==> src/rtl/conv_row_sequencer_if.sv <==
// ---------------------------------------------------------------------------
// conv_row_sequencer_if
// Handshake bundle between the convolution row sequencer, the line-buffer
// loader and the MAC stage.
//   start      : one-cycle frame start request
//   busy       : sequencer is not idle
//   done       : one-cycle frame completion pulse
//   err        : one-cycle loader timeout pulse
//   buf_next   : one-cycle request to the loader for the next 3-row window
//   buf_loaded : loader acknowledge, window data valid
//   row_idx    : current output row
//   col_idx    : current window column
//   win_valid  : row_idx/col_idx name a valid window for the MAC
//   win_ready  : MAC accepts the window this cycle
//   last_col   : win_valid on the final column of the row
// Modport master is the sequencer side; slave is the environment side.
// ---------------------------------------------------------------------------
interface conv_row_sequencer_if #(
  parameter int ROW_W = 7,
  parameter int COL_W = 7
);
  logic             start;
  logic             busy;
  logic             done;
  logic             err;
  logic             buf_next;
  logic             buf_loaded;
  logic [ROW_W-1:0] row_idx;
  logic [COL_W-1:0] col_idx;
  logic             win_valid;
  logic             win_ready;
  logic             last_col;

  modport master (
    input  start, buf_loaded, win_ready,
    output busy, done, err, buf_next, row_idx, col_idx, win_valid, last_col
  );

  modport slave (
    output start, buf_loaded, win_ready,
    input  busy, done, err, buf_next, row_idx, col_idx, win_valid, last_col
  );
endinterface

==> src/rtl/conv_row_sequencer.sv <==
// ---------------------------------------------------------------------------
// conv_row_sequencer
// Frame-level controller for the sliding-window convolution datapath. For
// every vertical window position it requests a 3-row window from the line
// buffer loader, waits for its acknowledge, sweeps every valid column to the
// MAC under valid/ready, drains the MAC pipeline, then moves to the next row.
// Ports:
//   clk : rising-edge clock
//   rst : synchronous active-low reset
//   bus : conv_row_sequencer_if.master (start/busy/done/err, loader
//         buf_next/buf_loaded, MAC row_idx/col_idx/win_valid/win_ready/
//         last_col)
// Optional build macro SEQ_TIMEOUT_EN: adds a loader acknowledge timeout
// that pulses err and returns to idle. Without it err is tied low and the
// sequencer waits for the loader indefinitely.
// ---------------------------------------------------------------------------
module conv_row_sequencer #(
  parameter int IMAGE_WIDTH  = 128,
  parameter int IMAGE_HEIGHT = 128,
  parameter int FILTER_SIZE  = 3,
  parameter int PIPE_LAT     = 4,
  parameter int TIMEOUT      = 64
) (
  input  logic                  clk,
  input  logic                  rst,
  conv_row_sequencer_if.master  bus
);

  localparam int OUT_ROWS = IMAGE_HEIGHT - FILTER_SIZE + 1;
  localparam int OUT_COLS = IMAGE_WIDTH - FILTER_SIZE + 1;
  localparam int ROW_W    = (IMAGE_HEIGHT > 1) ? $clog2(IMAGE_HEIGHT) : 1;
  localparam int COL_W    = (IMAGE_WIDTH > 1) ? $clog2(IMAGE_WIDTH) : 1;
  localparam int DRN_W    = (PIPE_LAT > 1) ? $clog2(PIPE_LAT + 1) : 1;

  localparam logic [ROW_W-1:0] LAST_ROW = ROW_W'(OUT_ROWS - 1);
  localparam logic [COL_W-1:0] LAST_COL = COL_W'(OUT_COLS - 1);
  localparam logic [DRN_W-1:0] LAST_DRN = DRN_W'(PIPE_LAT - 1);

  typedef enum logic [2:0] {
    S_IDLE  = 3'd0,
    S_REQ   = 3'd1,
    S_WAIT  = 3'd2,
    S_SWEEP = 3'd3,
    S_DRAIN = 3'd4,
    S_NEXT  = 3'd5,
    S_DONE  = 3'd6
  } state_t;

  state_t           state_q, state_d;
  logic [ROW_W-1:0] row_q, row_d;
  logic [COL_W-1:0] col_q, col_d;
  logic [DRN_W-1:0] drn_q, drn_d;
  logic             err_q, err_d;

`ifdef SEQ_TIMEOUT_EN
  localparam int TMO_W = (TIMEOUT > 1) ? $clog2(TIMEOUT + 1) : 1;
  localparam logic [TMO_W-1:0] LAST_TMO = TMO_W'(TIMEOUT - 1);
  logic [TMO_W-1:0] tmo_q, tmo_d;
`else
  logic unused_timeout_s;
  assign unused_timeout_s = (TIMEOUT > 0);
`endif

  // State register
  always_ff @(posedge clk) begin
    if (!rst) begin
      state_q <= S_IDLE;
    end else begin
      state_q <= state_d;
    end
  end

  // Row/column/drain/timeout counters and the registered error pulse
  always_ff @(posedge clk) begin
    if (!rst) begin
      row_q <= '0;
      col_q <= '0;
      drn_q <= '0;
      err_q <= 1'b0;
`ifdef SEQ_TIMEOUT_EN
      tmo_q <= '0;
`endif
    end else begin
      row_q <= row_d;
      col_q <= col_d;
      drn_q <= drn_d;
      err_q <= err_d;
`ifdef SEQ_TIMEOUT_EN
      tmo_q <= tmo_d;
`endif
    end
  end

  // Next-state and counter update logic
  always_comb begin
    state_d = state_q;
    row_d   = row_q;
    col_d   = col_q;
    drn_d   = drn_q;
    err_d   = 1'b0;
`ifdef SEQ_TIMEOUT_EN
    tmo_d   = tmo_q;
`endif
    case (state_q)
      S_IDLE: begin
        if (bus.start) begin
          state_d = S_REQ;
          row_d   = '0;
          col_d   = '0;
        end else begin
          state_d = S_IDLE;
        end
      end
      S_REQ: begin
        state_d = S_WAIT;
`ifdef SEQ_TIMEOUT_EN
        tmo_d   = '0;
`endif
      end
      S_WAIT: begin
        // An acknowledge on the timeout cycle itself still wins.
        if (bus.buf_loaded) begin
          state_d = S_SWEEP;
        end else begin
`ifdef SEQ_TIMEOUT_EN
          if (tmo_q == LAST_TMO) begin
            state_d = S_IDLE;
            err_d   = 1'b1;
          end else begin
            tmo_d   = tmo_q + TMO_W'(1);
          end
`else
          state_d = S_WAIT;
`endif
        end
      end
      S_SWEEP: begin
        if (bus.win_ready) begin
          if (col_q == LAST_COL) begin
            col_d   = '0;
            drn_d   = '0;
            state_d = S_DRAIN;
          end else begin
            col_d   = col_q + COL_W'(1);
          end
        end else begin
          col_d = col_q;
        end
      end
      S_DRAIN: begin
        if (drn_q == LAST_DRN) begin
          state_d = S_NEXT;
        end else begin
          drn_d   = drn_q + DRN_W'(1);
        end
      end
      S_NEXT: begin
        if (row_q == LAST_ROW) begin
          state_d = S_DONE;
        end else begin
          row_d   = row_q + ROW_W'(1);
          state_d = S_REQ;
        end
      end
      S_DONE: begin
        state_d = S_IDLE;
      end
      default: begin
        state_d = S_IDLE;
      end
    endcase
  end

  // Moore output decode from the registered state and counters
  always_comb begin
    bus.busy      = (state_q != S_IDLE);
    bus.buf_next  = (state_q == S_REQ);
    bus.win_valid = (state_q == S_SWEEP);
    bus.last_col  = (state_q == S_SWEEP) && (col_q == LAST_COL);
    bus.done      = (state_q == S_DONE);
    bus.err       = err_q;
    bus.row_idx   = row_q;
    bus.col_idx   = col_q;
  end

endmodule

==> src/flat_wrapper.sv <==
// flat-port wrapper written by rule: the top's interface ports become plain ports
module conv_row_sequencer_flat 
#(
  parameter int IMAGE_WIDTH  = 128,
  parameter int IMAGE_HEIGHT = 128,
  parameter int FILTER_SIZE  = 3,
  parameter int PIPE_LAT     = 4,
  parameter int TIMEOUT      = 64
)
  (clk, rst, bus_start, bus_buf_loaded, bus_win_ready, bus_busy, bus_done, bus_err, bus_buf_next, bus_row_idx, bus_col_idx, bus_win_valid, bus_last_col);
  conv_row_sequencer_if #(.ROW_W(7), .COL_W(7)) bus_i ();
  input  logic clk;
  input  logic rst;
  input wire logic [$bits(bus_i.start)-1:0] bus_start;
  input wire logic [$bits(bus_i.buf_loaded)-1:0] bus_buf_loaded;
  input wire logic [$bits(bus_i.win_ready)-1:0] bus_win_ready;
  output wire logic [$bits(bus_i.busy)-1:0] bus_busy;
  output wire logic [$bits(bus_i.done)-1:0] bus_done;
  output wire logic [$bits(bus_i.err)-1:0] bus_err;
  output wire logic [$bits(bus_i.buf_next)-1:0] bus_buf_next;
  output wire logic [$bits(bus_i.row_idx)-1:0] bus_row_idx;
  output wire logic [$bits(bus_i.col_idx)-1:0] bus_col_idx;
  output wire logic [$bits(bus_i.win_valid)-1:0] bus_win_valid;
  output wire logic [$bits(bus_i.last_col)-1:0] bus_last_col;
  assign bus_i.start = bus_start;
  assign bus_i.buf_loaded = bus_buf_loaded;
  assign bus_i.win_ready = bus_win_ready;
  assign bus_busy = bus_i.busy;
  assign bus_done = bus_i.done;
  assign bus_err = bus_i.err;
  assign bus_buf_next = bus_i.buf_next;
  assign bus_row_idx = bus_i.row_idx;
  assign bus_col_idx = bus_i.col_idx;
  assign bus_win_valid = bus_i.win_valid;
  assign bus_last_col = bus_i.last_col;
  conv_row_sequencer #(.IMAGE_WIDTH(IMAGE_WIDTH), .IMAGE_HEIGHT(IMAGE_HEIGHT), .FILTER_SIZE(FILTER_SIZE), .PIPE_LAT(PIPE_LAT), .TIMEOUT(TIMEOUT)) u_core (.clk(clk), .rst(rst), .bus(bus_i));
endmodule
==> config.mk <==
export PLATFORM = asap7
export DESIGN_NAME = conv_row_sequencer_flat
export DESIGN_NICKNAME = d
export VERILOG_FILES = /design/src/rtl/conv_row_sequencer_if.sv /design/src/rtl/conv_row_sequencer.sv /design/src/flat_wrapper.sv
export SDC_FILE = /design/constraint.sdc
export NUM_CORES = 1
export LEC_CHECK = 0
export BUFFER_PORTS_ARGS = -buffer_cell BUFx3_ASAP7_75t_R
export CAP_MARGIN = 40
export CELL_PAD_IN_SITES_DETAIL_PLACEMENT = 2
export CELL_PAD_IN_SITES_GLOBAL_PLACEMENT = 2
export CORE_UTILIZATION = 34
export CORNER = TC
export CTS_CLUSTER_SIZE = 30
export DETAILED_ROUTE_END_ITERATION = 10
export PLACE_DENSITY_LB_ADDON = 0.15
export SYNTH_ARGS = -nofsm -noshare
export SYNTH_HDL_FRONTEND = slang
export SYNTH_SLANG_ARGS = --single-unit
export TNS_END_PERCENT = 20
==> constraint.sdc <==
# times in ps, capacitances in fF
create_clock -name clk -period 290 [get_ports clk]
set_input_delay 58 -clock clk [delete_from_list [all_inputs] [get_ports clk]]
set_output_delay 58 -clock clk [all_outputs]
set_load 1 [all_outputs]
==> key figures, run 1 <==
Routing
  – WL per Instance: 1.84 µm
  – Wl on M2: 167 µm
  – DRC Markers: 0
  – DR WL M3: 215 µm
  – Initial drt markers: 22
  – Vias: 1382
  – Routed Wire Length: 422 µm
  – WL M4: 24 µm
  – Pre-antenna DRT Iters: 2
  – Drt via density: 6.03
  – DRT antenna net count: 0

Timing
  – RSZ-0062 raised after global routing: yes
  – Fin crit share: 99.6%
  – Rel. slew slack: 78.9%
  – Max frequency: 3460 MHz
  – Max Slew Vio Count: 0
  – Final setup vio count: 0
  – Hold Fails Final Rpt: 0
  – Measured slew at the worst slew-check pin: 67.6 ps
  – Clk_skew: 3.40 ps
  – Tmin final: 289 ps

Critical path
  – Arr. time, crit path: 231 ps
  – WS Path Type: flip-flop to primary output
  – Setup crit end kind: primary output
  – CP max FO: 3
  – Data required, critical path: 232 ps
  – Startpoint Class: flip-flop

Floorplan
  – I/O Pins: 25
  – Die height: 9.10 µm
  – Chip Width: 9.10 µm
  – Initial Utilization: 36.1%
  – Placeable Area: 47.4 µm²
  – Die area: 82.7 µm²
  – Row count: 25

Global route
  – Overflow after GRT: 0
  – First-pass GRT wire length: 669 µm
  – Largest net degree at the start of global routing: 17
  – GRT Util Overall: 6.64%
  – Vias in the first global route: 1390

Final layout
  – # nets final: 186
  – N_diodes: 0
  – Share of layout cells above drive strength 1: 36.9%
  – Most frequent cells in the layout: 35 x BUFx3, 24 x INVx1, 20 x DFFHQNx1, 16 x AND3x1, 12 x NOR2x1
  – Layout area overhead: 24.4%
  – Most common cell after layout, fill and taps aside: BUFx3
  – Post-route cell area: 21.3 µm²

CTS
  – Clk pin slew, worst setup/hold paths: 35 ps
  – CTS tree: built
  – Clk buf depth: 2
  – Num CTS Buffers: 3
  – Clock Sinks: 20
  – CTS root buf: BUFx2
  – Post-CTS Hold Buffers: 0
  – CTS H-tree depth: 1
  – Skew-Pair Late Insertion Delay: 47 ps

Yosys
  – Main synth FF type: DFFHQNx1
  – Synth unique cells: 31
  – YS warnings: 1
  – Area leader, netlist: DFFHQNx1
  – Fraction of registers with async set/reset: 0%
  – Syn_area_per_cell: 0.116 µm²
  – Yosys reg bits: 20
  – Mapped Area: 17.1 µm²
  – Seq/Total Area, Yosys: 34.1%
  – Syn Nets: 152
  – Top cells by area, synth: DFFHQNx1 34%, AND3x1 8.2%, INVx1 6.4%, NOR2x1 6.1%, OA21x2 5.4%
  – Synth top area share: 34.1%
  – Post-Syn Instances: 147

Place
  – DP Area: 20.3 µm²
  – Final estimated routing congestion in global placement: 0.504
  – I/O Buffers: 23
  – Dpl hpwl: 326 µm

Job
  – Maxcap violations: 0

Pwr
  – Leak pwr: 0.0216 µW
  – Final Power: 142 µW
  – Peak VDD IR: 1.58 mV
  – PD cells: 6650 nW/µm²

Outcome
  – Status: finished clean

Worst hold path
  – Hold crit path type: input pin to flip-flop
path summary, 6_finish.rpt:
check                                      startpoint                    end  slack [ps]  cells after the start
worst max-delay path            u_core.bus.col_idx[5]           bus_last_col           1                      4
worst min-delay path                              rst      u_core.state_q[0]          38                      2
worst max register to register      u_core.state_q[2]  u_core.bus.col_idx[6]          26                      7
worst min register to register        u_core.drn_q[1]        u_core.drn_q[1]          70                      1
timing repair:
item                       4_1_cts  5_1_grt
setup buffers                    7        2
pin swaps                        2        1
gates resized for setup          0        2
setup endpoints to repair        2        2
stage by stage:
step                hold slack [ps]  setup TNS [ps]  setup slack [ps]  util, %  instances
global route                   34.7           -9.09             -9.09     44.9        229
finish                         37.6               0              1.02     44.9        229
global placement               68.2               0              29.3     42.7        217
floorplan                      65.9               0              43.2        -        147
detailed placement             70.8               0              21.0     42.7        217
CTS                            36.4           -6.61             -3.65     44.5        227
kinds of logic (layout without fill, tap and decap cells):
kind of cell              count (synthesis)  after routing  share of synthesized area, %
DFF                                      20             20                          34.1
xor gates and xnor gates                  2              2                          1.96
and+or+nand+nor                          60             60                          32.7
other                                     1              1                         0.256
buffers and inverters                    32             64                          10.2
AOI/OAI and AO/OA                        32             32                          20.8
routing by layer:
layer  share of wire [%]  up-vias  track usage [%]
M1                     -      562                -
M2                    40      760             14.0
M3                    51       43             13.8
M4                   5.7       17             2.33
M5                   3.6        0             1.84
M6                     0        0                0
M7                     0        -                0
sequential cells by signal, summed over array words and instances (netlist names):
name / count
u_core.bus.row_idx: 7
u_core.bus.col_idx: 7
u_core.state_q: 3
u_core.drn_q: 3
critical path, cell delays in order, from the launching register on:
cell,delay [ps]
DFFHQNx1,65
OR4x1,42
OR4x1,43
NOR2x1,14
BUFx3,19
power breakdown:
group / internal, µW / leakage [µW] / total, µW / switching, µW
logic: 10.2 / 0.0170 / 22.6 / 12.4
registers: 82.2 / 0.00439 / 82.8 / 0.653
clock network: 10.9 / 0.000205 / 36.1 / 25.2
total: 103 / 0.0216 / 142 / 38.3
Yosys cell counts (all sizes together), types with 5 or more instances:
cell    count
OR2         5
NOR2       12
OR3         7
OA21        9
BUF         6
INV        26
DFFHQN     20
AO21        7
AND3       16
area by class of cell:
| type | count | area [µm²] |
|---|---|---|
| fillers | 323 | 26.1 |
| well taps | 50 | 1.46 |
| multi-input cells | 94 | 9.51 |
| flip-flops and latches | 20 | 5.83 |
| clock buffers | 3 | 0.219 |
| inverters | 26 | 1.17 |
| repair buffers | 35 | 3.06 |
| tie cells | 1 | 0.0437 |
Power figures use the tool's default switching activity.
==> run 2, diff against run 1 <==
Settings changed: ABC_AREA from default to 1, CORE_UTILIZATION 34 to 37.
==> run 2 against run 1 <==
  * Clock skew up 0.29 ps
  * Core utilization down 1.1 points
  * Sequential share of layout area down 4.2 points
  * Count of clock-buffer cells in the layout unchanged
  * Setup slack better by 7.4 ps
  * Synthesized cell count up 20%
  * Sequential power up 28%
  * Wire length up 7.8%
  * Clock power up 3%
  * Cell count up 12%
  * Critical path type unchanged
==> key figures, run 2 <==
Outcome
  – Status: finished clean

Place
  – Final estimated routing congestion in global placement: 0.522
  – I/O Buffers: 23
  – Dpl hpwl: 380 µm
  – Pre-CTS WS: 19.8 ps

Routing
  – Vias: 1512
  – Wl on M2: 200 µm
  – WL per Instance: 1.77 µm
  – Drt via density: 5.88
  – DR WL M3: 221 µm
  – Pre-antenna DRT Iters: 4
  – WL M4: 23 µm
  – Routed Wire Length: 455 µm
  – DRC Markers: 0
  – Initial drt markers: 36
  – DRT antenna net count: 0

Pwr
  – Sequential Power Share: 38.6%
  – Net Sw Power: 127 µW
  – PD cells: 10900 nW/µm²
  – Comb pwr share: 47.8%
  – Leak pwr: 0.0224 µW
  – P_int: 148 µW
  – Sw Ratio: 46.3%
  – Clk network pwr share: 13.6%
  – Peak VDD IR: 2.42 mV

Floorplan
  – Die height: 9.66 µm
  – Die area: 93.3 µm²
  – Initial Utilization: 37.7%
  – Row count: 28
  – Chip Width: 9.66 µm
  – I/O Pins: 25
  – Placeable Area: 57.6 µm²

CTS
  – Num CTS Buffers: 3
  – Clk buf depth: 2
  – CTS H-tree depth: 1
  – Post-CTS Hold Buffers: 0
  – Skew-Pair Late Insertion Delay: 47 ps
  – Clock Sinks: 20
  – CTS root buf: BUFx2
  – CTS tree: built
  – Clk pin slew, worst setup/hold paths: 37 ps

Yosys
  – Fraction of registers with async set/reset: 0%
  – Synth top area share: 26.9%
  – Top-count cell post-synth: INVx1
  – Synth unique cells: 30
  – Yosys reg bits: 20
  – Seq/Total Area, Yosys: 26.9%
  – Post-Syn Instances: 176
  – Top cells by area, synth: DFFHQNx1 27%, AOI21x1 11%, OAI21x1 7.5%, NAND2x1 7.3%, NOR2x1 6.9%
  – YS warnings: 1
  – Syn Nets: 181
  – Main synth FF type: DFFHQNx1
  – Area leader, netlist: DFFHQNx1
  – Mapped Area: 21.7 µm²
  – Post-synth top cells: 24 x INVx1, 20 x AOI21x1, 20 x DFFHQNx1, 18 x NAND2x1, 17 x NOR2x1
  – Syn_area_per_cell: 0.123 µm²

Timing
  – Max frequency: 3550 MHz
  – RSZ-0062 raised after global routing: no
  – Final TNS setup: 0 ps
  – Final setup vio count: 0
  – Max Slew Vio Count: 0
  – Hold slack final: 30.6 ps
  – Clk_skew: 3.69 ps
  – Final WS setup: 8.44 ps
  – Rel. slew slack: 78.6%
  – Hold Fails Final Rpt: 0
  – Tmin final: 282 ps
  – Fin crit share: 97.1%
  – Measured slew at the worst slew-check pin: 68.6 ps

Worst hold path
  – WHS Path Cells: 3
  – Hold crit path type: input pin to flip-flop
  – Worst Hold Path EP: u_core.bus.row_idx[2]
  – Hold wc startpoint: rst

Job
  – Maxcap violations: 0

Global route
  – Overflow after GRT: 0
  – Largest net degree at the start of global routing: 11
  – First-pass GRT wire length: 748 µm
  – GRT Util Overall: 6.50%
  – Vias in the first global route: 1556

Critical path
  – Worst R2R Setup Slack: 35 ps
  – Reg2reg end: u_core.bus.col_idx[4]
  – Startpoint Class: flip-flop
  – CP max FO: 7
  – Arr. time, crit path: 224 ps
  – Setup crit end kind: primary output
  – Worst Reg-to-Reg Cells: 7
  – RR Startpoint: u_core.state_q[1]
  – Data required, critical path: 232 ps
  – WS Path Type: flip-flop to primary output

Final layout
  – Most common cell after layout, fill and taps aside: BUFx3
  – # nets final: 208
  – Fillers: 382
  – Share of layout cells above drive strength 1: 28.9%
  – Most frequent cells in the layout: 28 x BUFx3, 23 x INVx1, 20 x AOI21x1, 18 x NAND2x1, 18 x DFFHQNx1
  – Multi-input gate area: 13.6 µm²
  – Register Area: 5.86 µm²
  – Layout area overhead: 16.2%
  – N_diodes: 0
## run 2: changes by cell type in the layout (fill, tap and decap cells not counted), sizes merged, moves of 3 or more
cell,change
NAND2,+17
AOI21,+16
AND3,-11
OAI21,+10
NOR2,+9
OA21,-8
BUF,-7
NAND3,+6
OR2,-5
AND5,-3
AOI211,+3
OA211,-3
## run 2: final cells by class
type	instances	area share [%]
clock buffers	3	0.867
well taps	56	6.47
repair buffers	28	9.71
inverters	28	5.43
flip-flops and latches	20	23.2
multi-input cells	121	54.1
tie cells	1	0.173
## run 2: stage by stage
step / util [%] / power, µW / area [µm²] / std cells
2_1_floorplan: - / 225 / 21.7 / 176
6_report: 43.8 / 275 / 25.2 / 257
4_1_cts: 43.6 / 273 / 25.1 / 256
3_5_place_dp: 43.2 / 238 / 24.9 / 253
3_3_place_gp: 43.2 / 235 / 24.9 / 253
5_1_grt: 43.8 / 285 / 25.2 / 257
## run 2: worst max path at each step
stage / slack [ps] / startpoint / depth (start not counted) / endpoint
detailed placement: 20 / u_core.state_q[0] / 6 / u_core.bus.row_idx[6]
global route: 0.3 / u_core.state_q[1] / 3 / bus_last_col
finish: 8 / u_core.state_q[1] / 3 / bus_last_col
CTS: 2 / u_core.state_q[0] / 3 / bus_buf_next
global placement: 25 / u_core.state_q[0] / 6 / u_core.bus.row_idx[6]
floorplan: 39 / u_core.state_q[0] / 6 / u_core.bus.col_idx[2]
## run 2: cells by family (layout without fill, tap and decap cells)
logic type | Yosys count | count (layout) | share of synthesized area [%]
AO/OA/AOI/OAI | 46 | 46 | 25.3
XOR/XNOR | 3 | 3 | 2.22
AND/OR/NAND/NOR | 72 | 72 | 35.3
other | 1 | 1 | 0.201
flip-flops | 20 | 20 | 26.9
buffers and inverters | 34 | 59 | 10.1
## run 2: power groups by stage
stage,Clock [µW],Sequential [µW],Combinational [µW]
2_1_floorplan,0,103,123
3_3_place_gp,0,109,127
3_5_place_dp,0,109,129
4_1_cts,37.8,106,129
5_1_grt,39.6,107,139
6_report,37.3,106,131
## run 2: repair_timing
| item | in CTS | in global routing |
|---|---|---|
| endpoints found under the hold margin | 0 | 0 |
| setup endpoints to repair | 2 | 1 |
| gates cloned | 0 | 0 |
| pin swaps | 0 | 0 |
| resized for setup | 2 | 1 |
| setup buffers | 0 | 1 |
## run 2: critical path: stages (launching register included)
cell and delay (ps):
DFFHQNx2 89, NOR3x2 34, AND3x1 32, BUFx3 18
## run 2: routing by layer
metal	vias up	track usage (%)	share of wire [%]
M7	-	0	0
M6	0	0	0
M5	0	1.42	2.0
M4	14	2.00	5.1
M3	53	12.9	49
M2	826	15.1	44
M1	619	-	-
==> run 3, diff against run 2 <==
Settings changed: ABC_AREA 1 to default, CORE_UTILIZATION 37 to 35, CTS_BUF_LIST from default to BUFx4_ASAP7_75t_R BUFx8_ASAP7_75t_R.
==> run 3 against run 2 <==
  * The flow now finishes with violations (setup timing)
  * Worst hold slack improved by 5.7 ps
  * Sequential share of layout area rose by 4.2 points
  * Setup slack got worse by 14 ps
  * Clock skew fell by 0.68 ps
  * Critical path depth grew 1
  * Register-to-register slack worse by 5 ps
  * Critical path type unchanged
  * Critical endpoint unchanged
==> key figures, run 3 (synthesis gave the netlist of run 1 again) <==
Floorplan
  – I/O Pins: 25
  – Row count: 25
  – Placeable Area: 47.0 µm²
  – Initial Utilization: 36.4%
  – Chip Width: 8.99 µm
  – Die area: 80.9 µm²
  – Die height: 8.99 µm

Timing
  – Clk_skew: 3.01 ps
  – Rel. slew slack: 79.6%
  – Measured slew at the worst slew-check pin: 65.3 ps
  – Max Slew Vio Count: 0
  – Final setup vio count: 1
  – Fin crit share: 102%
  – Hold Fails Final Rpt: 0
  – Tmin final: 296 ps
  – Max frequency: 3380 MHz
  – RSZ-0062 raised after global routing: yes
  – Final WS setup: -5.85 ps

Place
  – I/O Buffers: 23
  – Post-placement cell count: 217
  – Final estimated routing congestion in global placement: 0.518
  – Dpl hpwl: 312 µm
  – DP Area: 20.3 µm²

Pwr
  – Peak VDD IR: 1.72 mV
  – PD cells: 7650 nW/µm²
  – Comb pwr share: 13.7%
  – Leak pwr: 0.0214 µW
  – Net Sw Power: 39.9 µW
  – Sequential Power Share: 51.1%
  – Sw Ratio: 24.5%
  – Clk network pwr share: 35.2%
  – P_int: 123 µW

Routing
  – Vias: 1375
  – Wl on M2: 174 µm
  – Routed Wire Length: 398 µm
  – Pre-antenna DRT Iters: 2
  – WL per Instance: 1.76 µm
  – Drt via density: 6.08
  – DR WL M3: 190 µm
  – WL M4: 19 µm
  – DRC Markers: 0
  – Initial drt markers: 19
  – DRT antenna net count: 0

Job
  – Maxcap violations: 0

Worst hold path
  – Hold wc startpoint: rst
  – Hold crit path type: input pin to flip-flop
  – WHS Path Cells: 2

CTS
  – CTS tree: built
  – CTS root buf: BUFx4
  – Clk buf depth: 2
  – Clk pin slew, worst setup/hold paths: 24 ps
  – Num CTS Buffers: 3
  – Clock Sinks: 20
  – Post-CTS Hold Buffers: 0
  – Skew-Pair Late Insertion Delay: 53 ps
  – CTS H-tree depth: 1

Global route
  – Vias in the first global route: 1387
  – First-pass GRT wire length: 652 µm
  – Overflow after GRT: 0
  – Largest net degree at the start of global routing: 17
  – GRT Util Overall: 6.50%

Outcome
  – Status: finished with violations
  – Failing checks: setup timing

Final layout
  – Post-route cell area: 21.3 µm²
  – Layout area overhead: 24.2%
  – Share of layout cells above drive strength 1: 35.8%
  – Most common cell after layout, fill and taps aside: BUFx3
  – Most frequent cells in the layout: 30 x BUFx3, 24 x INVx1, 20 x DFFHQNx1, 16 x AND3x1, 12 x NOR2x1
  – N_diodes: 0
  – Non-filler instance count after layout: 226
  – # nets final: 182
  – Fillers: 334

Critical path
  – Start point of the critical path: u_core.bus.col_idx[3]
  – CP max FO: 3
  – Worst Reg-to-Reg Cells: 6
  – Startpoint Class: flip-flop
  – Setup crit end kind: primary output
  – Arr. time, crit path: 238 ps
  – RR Startpoint: u_core.state_q[2]
  – Data required, critical path: 232 ps
  – WS Path Type: flip-flop to primary output
run 3: changes by cell type in the layout (fill, tap and decap cells not counted), sizes merged, moves of 3 or more:
cell / before / now
AND3: 5 / 16
AND5: 0 / 3
AOI21: 20 / 4
AOI211: 5 / 2
BUF: 31 / 35
NAND2: 21 / 4
NAND3: 6 / 0
NOR2: 21 / 12
OA21: 1 / 9
OA211: 1 / 4
OAI21: 14 / 4
OR2: 0 / 5
run 3: final cells by class:
class / count / area [µm²] / share of cell area, %
Clock buffer: 4 / 0.481 / 2.26
Inverter: 26 / 1.17 / 5.49
Multi-Input combinational cell: 94 / 9.51 / 44.7
Sequential cell: 20 / 5.83 / 27.4
Tap cell: 50 / 1.46 / 6.86
Tie cell: 1 / 0.0437 / 0.206
Timing Repair Buffer: 31 / 2.77 / 13.0
run 3: critical path, cell delays in order, from the launching register on:
cell	delay [ps]
DFFHQNx1	63
OR4x1	44
OR4x1	46
NOR2x1	13
BUFx3	18
run 3: layer usage:
metal	part of all wire (%)	global-route usage [%]	up-vias
M1	-	-	555
M7	0	0	-
M3	48	12.9	43
M4	4.8	1.78	14
M5	3.3	2.25	0
M2	44	14.6	763
M6	0	0	0
run 3: final timing paths:
check | to | slack [ps]
worst max-delay path | bus_last_col | -6
worst min-delay path | u_core.state_q[0] | 36
worst max register to register | u_core.bus.col_idx[5] | 30
worst min register to register | u_core.drn_q[1] | 69
run 3: through the flow:
stage,setup TNS [ps],setup slack (ps),power [µW],hold slack (ps),utilization [%]
floorplan,0,43.2,103,65.9,-
global placement,0,29.5,108,68.0,43.1
detailed placement,0,21.2,108,69.3,43.1
CTS,-5.24,-5.24,163,35.7,45.1
global route,-11.6,-11.6,167,36.9,45.2
finish,-5.85,-5.85,163,36.3,45.2
run 3: power groups by stage:
stage / clock, µW / sequential, µW / combinational (µW)
floorplan: 0 / 86.6 / 16.1
global placement: 0 / 87.0 / 20.6
detailed placement: 0 / 87.0 / 20.9
CTS: 58.2 / 83.1 / 22.0
global route: 60.1 / 83.2 / 23.5
finish: 57.3 / 83.1 / 22.2
run 3: timing repair:
item                                   CTS  global route
gates resized for setup                  1             2
setup endpoints to repair                2             2
endpoints found under the hold margin    0             0
pin swaps                                2             0
setup buffers                            5             0
